[src/rtl/isolator_blip_pkg.sv]
// isolator_blip_pkg: shared state encoding and widths for the isolator blip detector
package isolator_blip_pkg;
  localparam int WIDTH_W = 8;
  localparam int TS_W = 16;
  localparam logic [WIDTH_W-1:0] WIDTH_MAX = 8'd255;
  typedef enum logic {ST_IDLE, ST_PULSE} state_t;
endpackage

[src/rtl/isolator_blip_detector_sync.sv]
// isolator_sync: STAGES-deep synchroniser chain; every flop resets to the idle level
module isolator_sync #(
  parameter int   STAGES     = 2,
  parameter logic IDLE_LEVEL = 1'b0
) (
  input  logic clk,
  input  logic reset,
  input  logic d,
  output logic q
);
  logic [STAGES-1:0] sync_q, sync_d;
  always_comb sync_d = {sync_q[STAGES-2:0], d};
  always_ff @(posedge clk)
    if (!reset) sync_q <= {STAGES{IDLE_LEVEL}};
    else sync_q <= sync_d;
  assign q = sync_q[STAGES-1];
endmodule

[src/rtl/isolator_blip_detector.sv]
// isolator_blip_detector: measures isolator pulse widths and flags pulses shorter than MIN_GOOD_WIDTH.
// Optional BLIP_TIMESTAMP_EN adds a free-running cycle counter and the blip_time output.
module isolator_blip_detector
  import isolator_blip_pkg::*;
#(
  parameter int   SYNC_STAGES    = 2,
  parameter int   MIN_GOOD_WIDTH = 8,
  parameter logic IDLE_LEVEL     = 1'b0
) (
  input  logic               clk,
  input  logic               reset,
  input  logic               iso_in,
  input  logic               clear,
  output logic               iso_level,
  output logic               blip_valid,
  output logic               good_valid,
  output logic [WIDTH_W-1:0] pulse_width,
  output logic [WIDTH_W-1:0] blip_count,
`ifdef BLIP_TIMESTAMP_EN
  output logic [TS_W-1:0]    blip_time,
`endif
  output logic               blip_seen
);
  state_t state_q, state_d;
  logic prev_q, prev_d, start, stop, ended, is_blip;
  logic [WIDTH_W-1:0] cnt_q, cnt_d, pulse_width_q, pulse_width_d, blip_count_q, blip_count_d;
  logic blip_valid_q, blip_valid_d, good_valid_q, good_valid_d, blip_seen_q, blip_seen_d;

  isolator_sync #(.STAGES(SYNC_STAGES), .IDLE_LEVEL(IDLE_LEVEL)) u_sync (
    .clk(clk), .reset(reset), .d(iso_in), .q(iso_level)
  );

  always_comb begin
    prev_d        = iso_level;
    start         = (iso_level != IDLE_LEVEL) && (prev_q == IDLE_LEVEL);
    stop          = (iso_level == IDLE_LEVEL) && (prev_q != IDLE_LEVEL);
    ended         = stop && (state_q == ST_PULSE);
    is_blip       = ended && (cnt_q < WIDTH_W'(MIN_GOOD_WIDTH));
    state_d       = (state_q == ST_IDLE && start) ? ST_PULSE : ended ? ST_IDLE : state_q;
    cnt_d         = (state_q == ST_IDLE && start) ? WIDTH_W'(1) :
                    (state_q == ST_PULSE && iso_level != IDLE_LEVEL && cnt_q != WIDTH_MAX) ? cnt_q + 1'b1 : cnt_q;
    blip_valid_d  = is_blip;
    good_valid_d  = ended && !is_blip;
    pulse_width_d = ended ? cnt_q : pulse_width_q;
    // clear overrides a coincident blip for the tally and sticky flag only
    blip_count_d  = clear ? '0 : (is_blip && blip_count_q != WIDTH_MAX) ? blip_count_q + 1'b1 : blip_count_q;
    blip_seen_d   = clear ? 1'b0 : blip_seen_q | is_blip;
  end

  always_ff @(posedge clk)
    if (!reset) begin
      state_q       <= ST_IDLE;
      prev_q        <= IDLE_LEVEL;
      cnt_q         <= '0;
      blip_valid_q  <= 1'b0;
      good_valid_q  <= 1'b0;
      pulse_width_q <= '0;
      blip_count_q  <= '0;
      blip_seen_q   <= 1'b0;
    end else begin
      state_q       <= state_d;
      prev_q        <= prev_d;
      cnt_q         <= cnt_d;
      blip_valid_q  <= blip_valid_d;
      good_valid_q  <= good_valid_d;
      pulse_width_q <= pulse_width_d;
      blip_count_q  <= blip_count_d;
      blip_seen_q   <= blip_seen_d;
    end

  assign blip_valid  = blip_valid_q;
  assign good_valid  = good_valid_q;
  assign pulse_width = pulse_width_q;
  assign blip_count  = blip_count_q;
  assign blip_seen   = blip_seen_q;

`ifdef BLIP_TIMESTAMP_EN
  logic [TS_W-1:0] ts_q, ts_d, blip_time_q, blip_time_d;
  always_comb begin
    ts_d        = ts_q + 1'b1;
    blip_time_d = is_blip ? ts_q : blip_time_q;
  end
  always_ff @(posedge clk)
    if (!reset) begin
      ts_q        <= '0;
      blip_time_q <= '0;
    end else begin
      ts_q        <= ts_d;
      blip_time_q <= blip_time_d;
    end
  assign blip_time = blip_time_q;
`endif
endmodule

[config.mk]
export PLATFORM = ihp-sg13g2
export DESIGN_NAME = isolator_blip_detector
export DESIGN_NICKNAME = d
export VERILOG_FILES = /design/src/rtl/isolator_blip_pkg.sv /design/src/rtl/isolator_blip_detector_sync.sv /design/src/rtl/isolator_blip_detector.sv
export SDC_FILE = /design/constraint.sdc
export NUM_CORES = 1
export LEC_CHECK = 0
export BUFFER_PORTS_ARGS = -buffer_cell sg13g2_buf_2
export CELL_PAD_IN_SITES_DETAIL_PLACEMENT = 0
export CELL_PAD_IN_SITES_GLOBAL_PLACEMENT = 1
export CORE_MARGIN = 24
export CORE_UTILIZATION = 42
export CTS_BUF_LIST = sg13g2_buf_4 sg13g2_buf_8
export CTS_CLUSTER_SIZE = 5
export DETAILED_ROUTE_END_ITERATION = 12
export GPL_TIMING_DRIVEN = 0
export PLACE_DENSITY = 0.88
export SYNTH_ARGS = -nofsm -noshare
export SYNTH_HDL_FRONTEND = slang
export SYNTH_SLANG_ARGS = --single-unit
[constraint.sdc]
create_clock -name clk -period 1.1 [get_ports clk]
set_clock_uncertainty 0.05 [all_clocks]
set_input_delay 0.165 -clock clk [delete_from_list [all_inputs] [get_ports clk]]
set_output_delay 0.165 -clock clk [all_outputs]
set_load 0.05 [all_outputs]
* Word level (Yosys, flattened, before mapping) *
Cells that the tools add are included.

storage, ports and cells
  output and inout bits = 20
  register bits = 31

cells by class
  $add $sub $neg = 2
  muxes and demuxes = 4
  order comparisons = 1
  eq/ne operators = 2
  reductions and logical operators = 14
  bitwise gates (word level) = 5

operator list
  kind                 number
  $add 8x1->8 const B  2
  $ne 8x8->1 const B   2
  $logic_and 1x1->1    9
  $lt 8x4->1 const B   1
  $mux 1               4
  $not 1->1            4
  $reduce_bool 2->1    2
  $reduce_or 2->1      2
  $logic_not 1->1      1
  $or 1x1->1           1

* Longest topological paths before layout *
Gate-level depths: netlist of the first run.

  word-level depth = 6
  mapped depth = 5

* Cells and area by module *
A second synthesis of the first run with hierarchy kept.

unflattened totals
  cell total of the unflattened synthesis = 154
  area total of the unflattened synthesis = 2757.9 um^2

by module, submodules not included
  module                  area an instance (um^2)  cells each  instances
  isolator_blip_detector  2634.5                   149         1
  isolator_sync           123.4                    5           1

* Worst setup path before layout of the first run *
No wires, ideal clock.

  path kind = register -> register
  start point = register u_sync.sync_q[1]
  end point = register blip_count_q[1] (netlist: blip_count[1])
  slack = -0.085 ns
  buffers on the path = 1
  data arrival time = 1.013 ns
  clock period less this slack = 1.185 ns
  cell stages (with the launch flop) = 6
  cell sequence = dfrbpq_1 nand2b_1 or4_1 buf_4 nor3_2 mux2_1

between the ends
  longest elaborated chain between the ends = 5

ends and longest elaborated chain
  element                 line                               text
  start, declared         isolator_blip_detector_sync.sv:11  logic [STAGES-1:0] sync_q, sync_d;
  start signal, assigned  isolator_blip_detector_sync.sv:14  if (!reset) sync_q <= {STAGES{IDLE_LEVEL}};
  start signal, assigned  isolator_blip_detector_sync.sv:15  else sync_q <= sync_d;
  $not 1->1               isolator_blip_detector.sv:36       stop = (iso_level == IDLE_LEVEL) && (prev_q != IDLE_LEVEL);
  $logic_and 1x1->1       isolator_blip_detector.sv:36
  $logic_and 1x1->1       isolator_blip_detector.sv:37       ended = stop && (state_q == ST_PULSE);
  $logic_and 1x1->1       isolator_blip_detector.sv:38       is_blip = ended && (cnt_q < WIDTH_W'(MIN_GOOD_WIDTH));
  $logic_and 1x1->1       isolator_blip_detector.sv:46       blip_count_d = clear ? '0 : (is_blip && blip_count_q != WIDTH_MAX) ? blip_count_q + 1'b1 : blip_count_q;
  end signal, assigned    isolator_blip_detector.sv:67       blip_count_q <= blip_count_d;
  end, declared           isolator_blip_detector.sv:26       logic [WIDTH_W-1:0] cnt_q, cnt_d, pulse_width_q, pulse_width_d, blip_count_q, blip_count_d;

No other way between the ends.
A chain may end at the register's enable or synchronous reset.

* Final worst setup path of the first run *
  start point = register cnt_q[5]
  end point = register blip_count_q[5] (netlist: blip_count[5])

between the ends
  longest elaborated chain between the ends = 3

ends and longest elaborated chain
  element                 line                          text
  start, declared         isolator_blip_detector.sv:26
  start signal, assigned  isolator_blip_detector.sv:63  cnt_q <= cnt_d;
  $lt 8x4->1              isolator_blip_detector.sv:38
  $logic_and 1x1->1       isolator_blip_detector.sv:38
  $logic_and 1x1->1       isolator_blip_detector.sv:46

No other way between the ends.

==> impl_metrics.tcl, run 1 <==
set metrics [dict create \
    run_status "complete, but fails checks" \
    violations "setup timing" \
    postLayoutCoreUtil 0.599 \
    ant_nets 0 \
    placed_cells 206 \
    fmax_ghz 0.908 \
    synth_seq_cells 31 \
    p_int_w 0.00187 \
    synth.top_cell.area_share 0.556 \
    drive_above_1_share 0.263 \
    hold_buffers 0 \
    cts.sinks 31 \
    cap_viol_max_count 0 \
    insertion_delay_ns 0.22 \
    vias 1306 \
    path_common_cell "buf_2" \
    vdd.ir_drop.worst_uv 4050 \
    syn_to_final_growth_pct 33.0 \
    setup_viol 1 \
    setup_tns_ns -0.00114 \
    antenna_found_initial 0 \
    final_common_cell "tiehi" \
    placed_cell_area_mm2 0.00321 \
    reg2reg_depth 6 \
    required_ns 1.14 \
    syn_area_per_cell_um2 18.5 \
    numCtsBuffers 9 \
    yosysWarnings 1 \
    clockRootBuffer "buf_4" \
    comb_power_share 0.025 \
    wirelength_um 5320 \
    grt_start_max_net_pins 9 \
    drt_iter0_markers 48 \
    postSynthCellCount 148 \
    worst_slew_pin_slew_ns 0.374 \
    hpwl_um 3590 \
    grt_pass1_wl_um 8180 \
    row_count 20 \
    tapCellCount 0 \
    finalHoldViolCount 0 \
    syn_area_mm2 0.00273 \
    holdPathStages 2 \
    grtUsageTotal 0.0463 \
    dp_slack_ns -0.0897 \
    max_stage_delay_ns 0.19 \
    die_h_um 129 \
    clockPowerShare 0.271 \
    cts_buffer_depth 2 \
    gr-total-overflow 0 \
    cp-end-kind "flop" \
    yosysTopAreaCell "dfrbpq_1" \
    finish.net_count 243 \
    rsz0062_at_grt "yes" \
    layout_common_cells "31 x tiehi, 28 x buf_2, 22 x buf_1, 19 x dfrbpq_1" \
    die_x_um 129 \
    path_delay_family "simple AND/OR/NAND/NOR gates" \
    pwr-share-seq 0.703 \
    leakage_nw 172 \
    final_cells 243 \
    min_period_ns 1.10 \
    synth_area_leaders "dfrbpq_1 56%, mux2_1 6.6%, a21oi_1 5.0%, and2_1 5.0%, and4_1 2.7%" \
    swShare 0.148 \
    synth_seq_area_share 0.556 \
    synthDistinctLibCells 28 \
    dieArea_mm2 0.0165 \
    h-tree-depth 3 \
    path_buf_inv 2 \
    initial_core_util 0.451 \
    cp-start-kind "flop" \
    hold_path_class "in -> reg" \
    path_max_fanout 3 \
    grt_pass1_vias 1303 \
    core-area_mm2 0.00606 \
    clkSlewWorstSetupHoldPaths_ns 0.04 \
    via_per_inst 5.37 \
    post-route-period-util 1.00 \
    io_buffer_count 23 \
    firstDrtPassIters 4 \
    cp.arrival_ns 1.15 \
    slew_viol_final 0 \
    io_pins 24 \
    drc_errors 0 \
    n_antenna_cell 0 \
    criticalPathCategory "reg -> reg" \
    switchingPower_w 0.000323 \
    cp_slowest_cell "dfrbpq_2" \
    path_cells "or2_1, buf_2, nor4_2, buf_2, and4_1, nor3_1" \
    power.density_mw_per_mm2 603 \
    crit_cells 6 \
    cts_tree "built" \
    nFillCells 314 \
    stdcell_area_mm2 0.00363 \
    relSlewSlack 0.851 \
    gp_congestion 0.466 \
    drv_fanout 0 \
    final.setup.worst_slack_ns -0.00114 \
    wl_per_cell_um 21.9 \
]
[power groups by stage]
| stage | combinational [W] | clock [W] | sequential, W |
|---|---|---|---|
| 2_1_floorplan | 0.0000291 | 0 | 0.00156 |
| 3_5_place_dp | 0.0000467 | 0 | 0.00156 |
| 4_1_cts | 0.0000490 | 0.000617 | 0.00154 |
| 3_3_place_gp | 0.0000433 | 0 | 0.00156 |
| 6_report | 0.0000556 | 0.000595 | 0.00154 |
| 5_1_grt | 0.0000647 | 0.000663 | 0.00154 |
[flip-flops by register name (all words and copies together), names as in the netlist]
signal,flops
blip_count,8
blip_seen,1
blip_valid,1
cnt_q,8
good_valid,1
prev_q,1
pulse_width,8
state_q,1
u_sync.sync_q,2
[area by class of cell]
class / count / area, um2 / area share
tie cells: 31 / 225 / 0.0619
inverters: 7 / 38.1 / 0.0105
plain buffers: 4 / 45.4 / 0.0125
clock buffers: 9 / 131 / 0.0360
multi-input cells: 104 / 1150 / 0.317
flip-flops and latches: 31 / 1540 / 0.424
repair buffers: 51 / 468 / 0.129
clock inverters: 6 / 32.7 / 0.00899
[cells by family (layout without fill, tap and decap cells)]
group / after synthesis / count (layout) / synth area share
buffers and inverters: 12 / 77 / 0.0306
multiplexers: 10 / 10 / 0.0664
AO/OA/AOI/OAI: 19 / 19 / 0.0651
AND/OR/NAND/NOR: 75 / 75 / 0.279
other: 1 / 31 / 0.00266
flip-flops: 31 / 31 / 0.556
[worst paths after layout]
path	from	to	slack, ns
max	cnt_q[5]	blip_count[5]	-0.001
min	iso_in	u_sync.sync_q[0]	0.04
max reg2reg	cnt_q[5]	blip_count[5]	-0.001
min reg2reg	u_sync.sync_q[0]	u_sync.sync_q[1]	0.21
[cell usage after synthesis]
cell,n
mux2_1,10
nor3_1,8
nand2b_1,5
nor4_2,1
buf_2,1
nand3_1,4
nor2b_1,3
o21ai_1,3
a21oi_1,15
inv_1,7
dfrbpq_1,31
nor4_1,1
and2_1,15
or4_1,2
or2_1,4
buf_1,3
or3_1,2
buf_4,1
nand2_1,7
tiehi,1
and3_1,3
nand4_1,4
nor2_1,6
and4_1,5
nor2_2,1
nor3_2,3
nand3b_1,1
a221oi_1,1
[stage by stage]
stage | hold WS [ns] | power [W]
finish | 0.0443 | 0.00219
global route | 0.0218 | 0.00227
CTS | 0.0340 | 0.00220
detailed placement | 0.200 | 0.00160
global placement | 0.202 | 0.00160
floorplan | 0.199 | 0.00159
[routing by layer]
layer,vias to the layer above,track usage,wire length (um)
Metal1,694,-,-
Metal3,48,0.0652,2080
Metal5,-,0,10
Metal4,4,0,224
Metal2,560,0.128,3010
[timing repair]
action                                 in CTS  in global routing
setup endpoints to repair                  15                 19
endpoints found under the hold margin       0                  0
setup buffers                              11                 12
gates resized for setup                     9                 12
pin swaps                                   8                 12
(Power assumes the default switching activity.)
==> run 2, diff against run 1 <==
CORE_ASPECT_RATIO = 2   (was not set)
CORE_UTILIZATION = 31   (was 42)
PLACE_DENSITY = 0.7   (was 0.88)
==> run 2 against run 1 <==
  * The run now ends clean
  * Sequential cell count stayed put
  * Final area is 1.6% lower
  * Hold slack worse by 0.0042 ns
  * Global-route usage is 0.93 points lower
  * Clock power hardly changed
  * Critical endpoint is now blip_count[6]
==> impl_metrics.tcl, run 2 (same netlist as run 1, synthesis figures left out) <==
set metrics [dict create \
    clkSlewWorstSetupHoldPaths_ns 0.04 \
    vdd.ir_drop.worst_uv 4670 \
    dr_wl_metal3_um 1820 \
    drt_iter0_markers 46 \
    holdCritStartpoint "iso_in" \
    seq_area_mm2 0.00154 \
    drc_errors 0 \
    rsz0062_at_grt "yes" \
    placed_cells 206 \
    path_delay_family "simple AND/OR/NAND/NOR gates" \
    hold_buffers 0 \
    setup_viol 0 \
    multiInputGateArea_mm2 0.00114 \
    fin_hold_ws_ns 0.0401 \
    worst_slew_pin_slew_ns 0.255 \
    criticalPathCategory "reg -> reg" \
    numCtsBuffers 9 \
    drt-metal2-wl_um 3290 \
    insertion_delay_ns 0.23 \
    required_ns 1.14 \
    layout_common_cells "31 x tiehi, 26 x buf_2, 22 x buf_1, 21 x dfrbpq_1" \
    dieArea_mm2 0.0207 \
    power.density_mw_per_mm2 614 \
    die_h_um 181 \
    n_antenna_cell 0 \
    grt_pass1_vias 1233 \
    startpoint "u_sync.sync_q[1]" \
    post-route-period-util 0.973 \
    path_buf_inv 0 \
    cp-end-kind "flop" \
    die_x_um 114 \
    gp_congestion 0.453 \
    nFillCells 573 \
    path_max_fanout 8 \
    min_period_ns 1.07 \
    antenna_found_initial 0 \
    grtUsageTotal 0.0370 \
    gr-total-overflow 0 \
    io_pins 24 \
    grt_start_max_net_pins 9 \
    route.metal4.wl_um 34 \
    cp.arrival_ns 1.11 \
    vias 1229 \
    cp-start-kind "flop" \
    postLayoutCoreUtil 0.420 \
    initial_core_util 0.321 \
    hold_path_class "in -> reg" \
    cp_slowest_cell "nor4_2" \
    finalHoldViolCount 0 \
    core-area_mm2 0.00851 \
    slew_viol_final 0 \
    row_count 34 \
    relSlewSlack 0.898 \
    h-tree-depth 3 \
    clockRootBuffer "buf_4" \
    tapCellCount 0 \
    run_status "complete, no violations" \
    cts_tree "built" \
    firstDrtPassIters 4 \
    max_stage_delay_ns 0.24 \
    drv_fanout 0 \
    cts.sinks 31 \
    grt_pass1_wl_um 7910 \
    p_total_w 0.00219 \
    finish.net_count 240 \
    hpwl_um 3760 \
    syn_to_final_growth_pct 30.8 \
    cts_buffer_depth 2 \
    fmax_ghz 0.934 \
    ant_nets 0 \
    final_cells 240 \
    final_common_cell "tiehi" \
    r2r_start "u_sync.sync_q[1]" \
    cap_viol_max_count 0 \
    wirelength_um 5150 \
    path_cells "nand3b_1, nor4_2, nand3_1, a221oi_1" \
    drive_above_1_share 0.238 \
    leakage_nw 315 \
    via_per_inst 5.12 \
    io_buffer_count 23 \
    wl_per_cell_um 21.5 \
]
## run 2: changes by cell type in the layout (fill, tap and decap cells not counted), sizes merged
cell,before,now
buf,64,61
## run 2: report_power, final
part / internal (W) / switching [W] / total [W]
clock network: 0.000315 / 0.000283 / 0.000598
registers: 0.00153 / 0.00000520 / 0.00154
logic: 0.0000171 / 0.0000369 / 0.0000541
total: 0.00187 / 0.000325 / 0.00219
## run 2: worst paths after layout
kind | slack (ns) | endpoint | cells past startpoint
max | 0.03 | blip_count[6] | 4
min reg2reg | 0.21 | u_sync.sync_q[1] | 1
min | 0.04 | u_sync.sync_q[0] | 2
max reg2reg | 0.03 | blip_count[6] | 4
## run 2: through the flow
| step | setup TNS (ns) | worst slack (ns) | area, um2 |
|---|---|---|---|
| finish | 0 | 0.0292 | 3570 |
| CTS | 0 | 0.00378 | 3450 |
| global placement | -0.357 | -0.0581 | 3180 |
| detailed placement | -0.943 | -0.116 | 3210 |
| global route | -0.143 | -0.0398 | 3570 |
| floorplan | 0 | 0.0223 | 2970 |
## run 2: timing repair
action	in CTS	in global routing
resized for setup	9	4
pin swaps	6	8
endpoints found under the setup margin	16	18
setup buffers	5	15
## run 2: per-layer routing
metal / track usage / up-vias / part of all wire
Metal1: - / 695 / -
Metal5: 0 / - / 0
Metal3: 0.0484 / 8 / 0.35
Metal2: 0.105 / 526 / 0.64
Metal4: 0 / 0 / 0.0066
## run 2: layout make-up
cell class,count,area share
plain buffers,4,0.0127
clock buffers,9,0.0366
clock inverters,6,0.00914
inverters,7,0.0107
multi-input cells,104,0.318
flip-flops and latches,31,0.430
tie cells,31,0.0630
repair buffers,48,0.119
==> run 3, diff against run 2 <==
ABC_CLOCK_PERIOD_IN_PS = 1100   (was not set)
CORE_ASPECT_RATIO = not set   (was 2)
==> run 3 against run 2 <==
  * Sequential cell count unchanged
  * First-iteration DRC count fell by 6.5%
  * Clock power rose by 1%
  * Non-clock buffer count down 3
  * Sequential power barely moved
  * Cell count fell by 0.83%
  * Critical path depth grew 1
  * Register-to-register slack hardly changed
==> impl_metrics.tcl, run 3 (same netlist as run 1, synthesis figures left out) <==
set metrics [dict create \
    post-route-period-util 0.971 \
    grt_pass1_wl_um 7450 \
    cts.sinks 31 \
    switchingPower_w 0.000326 \
    stdcell_area_mm2 0.00356 \
    cp-end-kind "flop" \
    grt_start_max_net_pins 9 \
    p_int_w 0.00187 \
    min_period_ns 1.07 \
    dr_wl_metal3_um 2210 \
    drt-metal2-wl_um 2560 \
    final_cells 238 \
    numCtsBuffers 9 \
    vdd.ir_drop.worst_uv 6880 \
    cts_tree "built" \
    swShare 0.149 \
    fmax_ghz 0.937 \
    criticalPathCategory "reg -> reg" \
    placed_cells 206 \
    h-tree-depth 3 \
    max_stage_delay_ns 0.22 \
    vias 1213 \
    wirelength_um 4900 \
    initial_core_util 0.322 \
    cp-start-kind "flop" \
    finish.net_count 237 \
    insertion_delay_ns 0.22 \
    die_x_um 142 \
    slew_viol_final 0 \
    comb_power_share 0.023 \
    drive_above_1_share 0.252 \
    placed_cell_area_mm2 0.00321 \
    tapCellCount 0 \
    n_antenna_cell 0 \
    wl_per_cell_um 20.6 \
    required_ns 1.16 \
    rsz0062_at_grt "yes" \
    dieArea_mm2 0.0201 \
    die_h_um 142 \
    firstDrtPassIters 4 \
    final_common_cell "tiehi" \
    clockPowerShare 0.275 \
    antenna_found_initial 0 \
    syn_to_final_growth_pct 30.4 \
    clkSlewWorstSetupHoldPaths_ns 0.04 \
    setup_viol 0 \
    gp_congestion 0.500 \
    finalHoldViolCount 0 \
    io_buffer_count 23 \
    layout_common_cells "31 x tiehi, 26 x buf_2, 19 x buf_1, 18 x dfrbpq_1" \
    drt_iter0_markers 43 \
    pwr-share-seq 0.702 \
    power.density_mw_per_mm2 616 \
    ant_nets 0 \
    route.metal4.wl_um 129 \
    run_status "complete, no violations" \
    cp_slowest_cell "or4_1" \
    hpwl_um 3640 \
    leakage_nw 320 \
    relSlewSlack 0.861 \
    gr-total-overflow 0 \
    cts_buffer_depth 2 \
    core-area_mm2 0.00849 \
    path_cells "or2_1, or4_1, buf_8, nor3_2, mux2_1" \
    hold_buffers 0 \
    hold_path_class "in -> reg" \
    cap_viol_max_count 0 \
    drv_fanout 0 \
    cp.arrival_ns 1.12 \
    grt_pass1_vias 1195 \
    worst_slew_pin_slew_ns 0.349 \
    via_per_inst 5.10 \
    drc_errors 0 \
    clockRootBuffer "buf_4" \
    path_max_fanout 8 \
    row_count 24 \
    grtUsageTotal 0.0354 \
    io_pins 24 \
]
==> run 3: cell count changes in the layout (fill, tap and decap cells not counted), moves of 2 or more <==
cell,previous run,this run
buf_1,22,19
dfrbpq_1,21,18
nor3_2,5,3
nor3_1,6,8
dfrbpq_2,10,13
==> run 3: final timing paths <==
check / endpoint / from / cells after the start / slack [ns]
setup reg to reg: blip_count[1] / cnt_q[4] / 5 / 0.03
setup / recovery: blip_count[1] / cnt_q[4] / 5 / 0.03
hold reg to reg: u_sync.sync_q[1] / u_sync.sync_q[0] / 1 / 0.22
hold / removal: u_sync.sync_q[0] / iso_in / 2 / 0.04
==> run 3: what timing repair did <==
item	in CTS	in global routing
setup endpoints to repair	16	17
pin swaps	6	10
setup buffers	8	9
hold endpoints to repair	0	0
gates resized for setup	8	11
==> run 3: power groups by stage <==
stage               Combinational, W  Sequential (W)  Clock [W]
finish                     0.0000509         0.00154   0.000604
floorplan                  0.0000291         0.00156          0
global placement           0.0000437         0.00156          0
detailed placement         0.0000471         0.00156          0
global route               0.0000591         0.00154   0.000668
CTS                        0.0000485         0.00154   0.000628
==> run 3: cell type report <==
type                       count  area [um2]
clock buffer                   9         131
clock inverter                 7        38.1
tie                           31         225
sequential                    31        1540
timing repair buffer          45         403
fill                         546        4930
inverter                       7        38.1
buffer                         4        47.2
multi-input combinational    104        1140
==> run 3: critical path, delay by kind of cell, from the launching register on <==
family                 cells  cell delay [ns]
AND/OR/NAND/NOR            3             0.45
flip-flops                 1             0.19
multiplexers               1             0.17
buffers and inverters      1             0.10
==> run 3: routing by layer <==
metal	global-route usage	share of wire	vias to the layer above
Metal1	-	-	688
Metal5	0	0	-
Metal4	0.00257	0.026	0
Metal3	0.0580	0.45	11
Metal2	0.0840	0.52	514
==> run 3: through the flow <==
stage / power [W] / utilization / setup slack [ns] / setup TNS (ns) / hold slack, ns
after floorplan: 0.00159 / - / 0.0223 / 0 / 0.199
after detailed placement: 0.00160 / 0.378 / -0.109 / -0.753 / 0.211
after global placement: 0.00160 / 0.374 / -0.0336 / -0.0976 / 0.201
final: 0.00220 / 0.419 / 0.0322 / 0 / 0.0411
after global routing: 0.00227 / 0.419 / -0.0380 / -0.128 / 0.0203
after CTS: 0.00221 / 0.408 / -0.0153 / -0.0256 / 0.0267
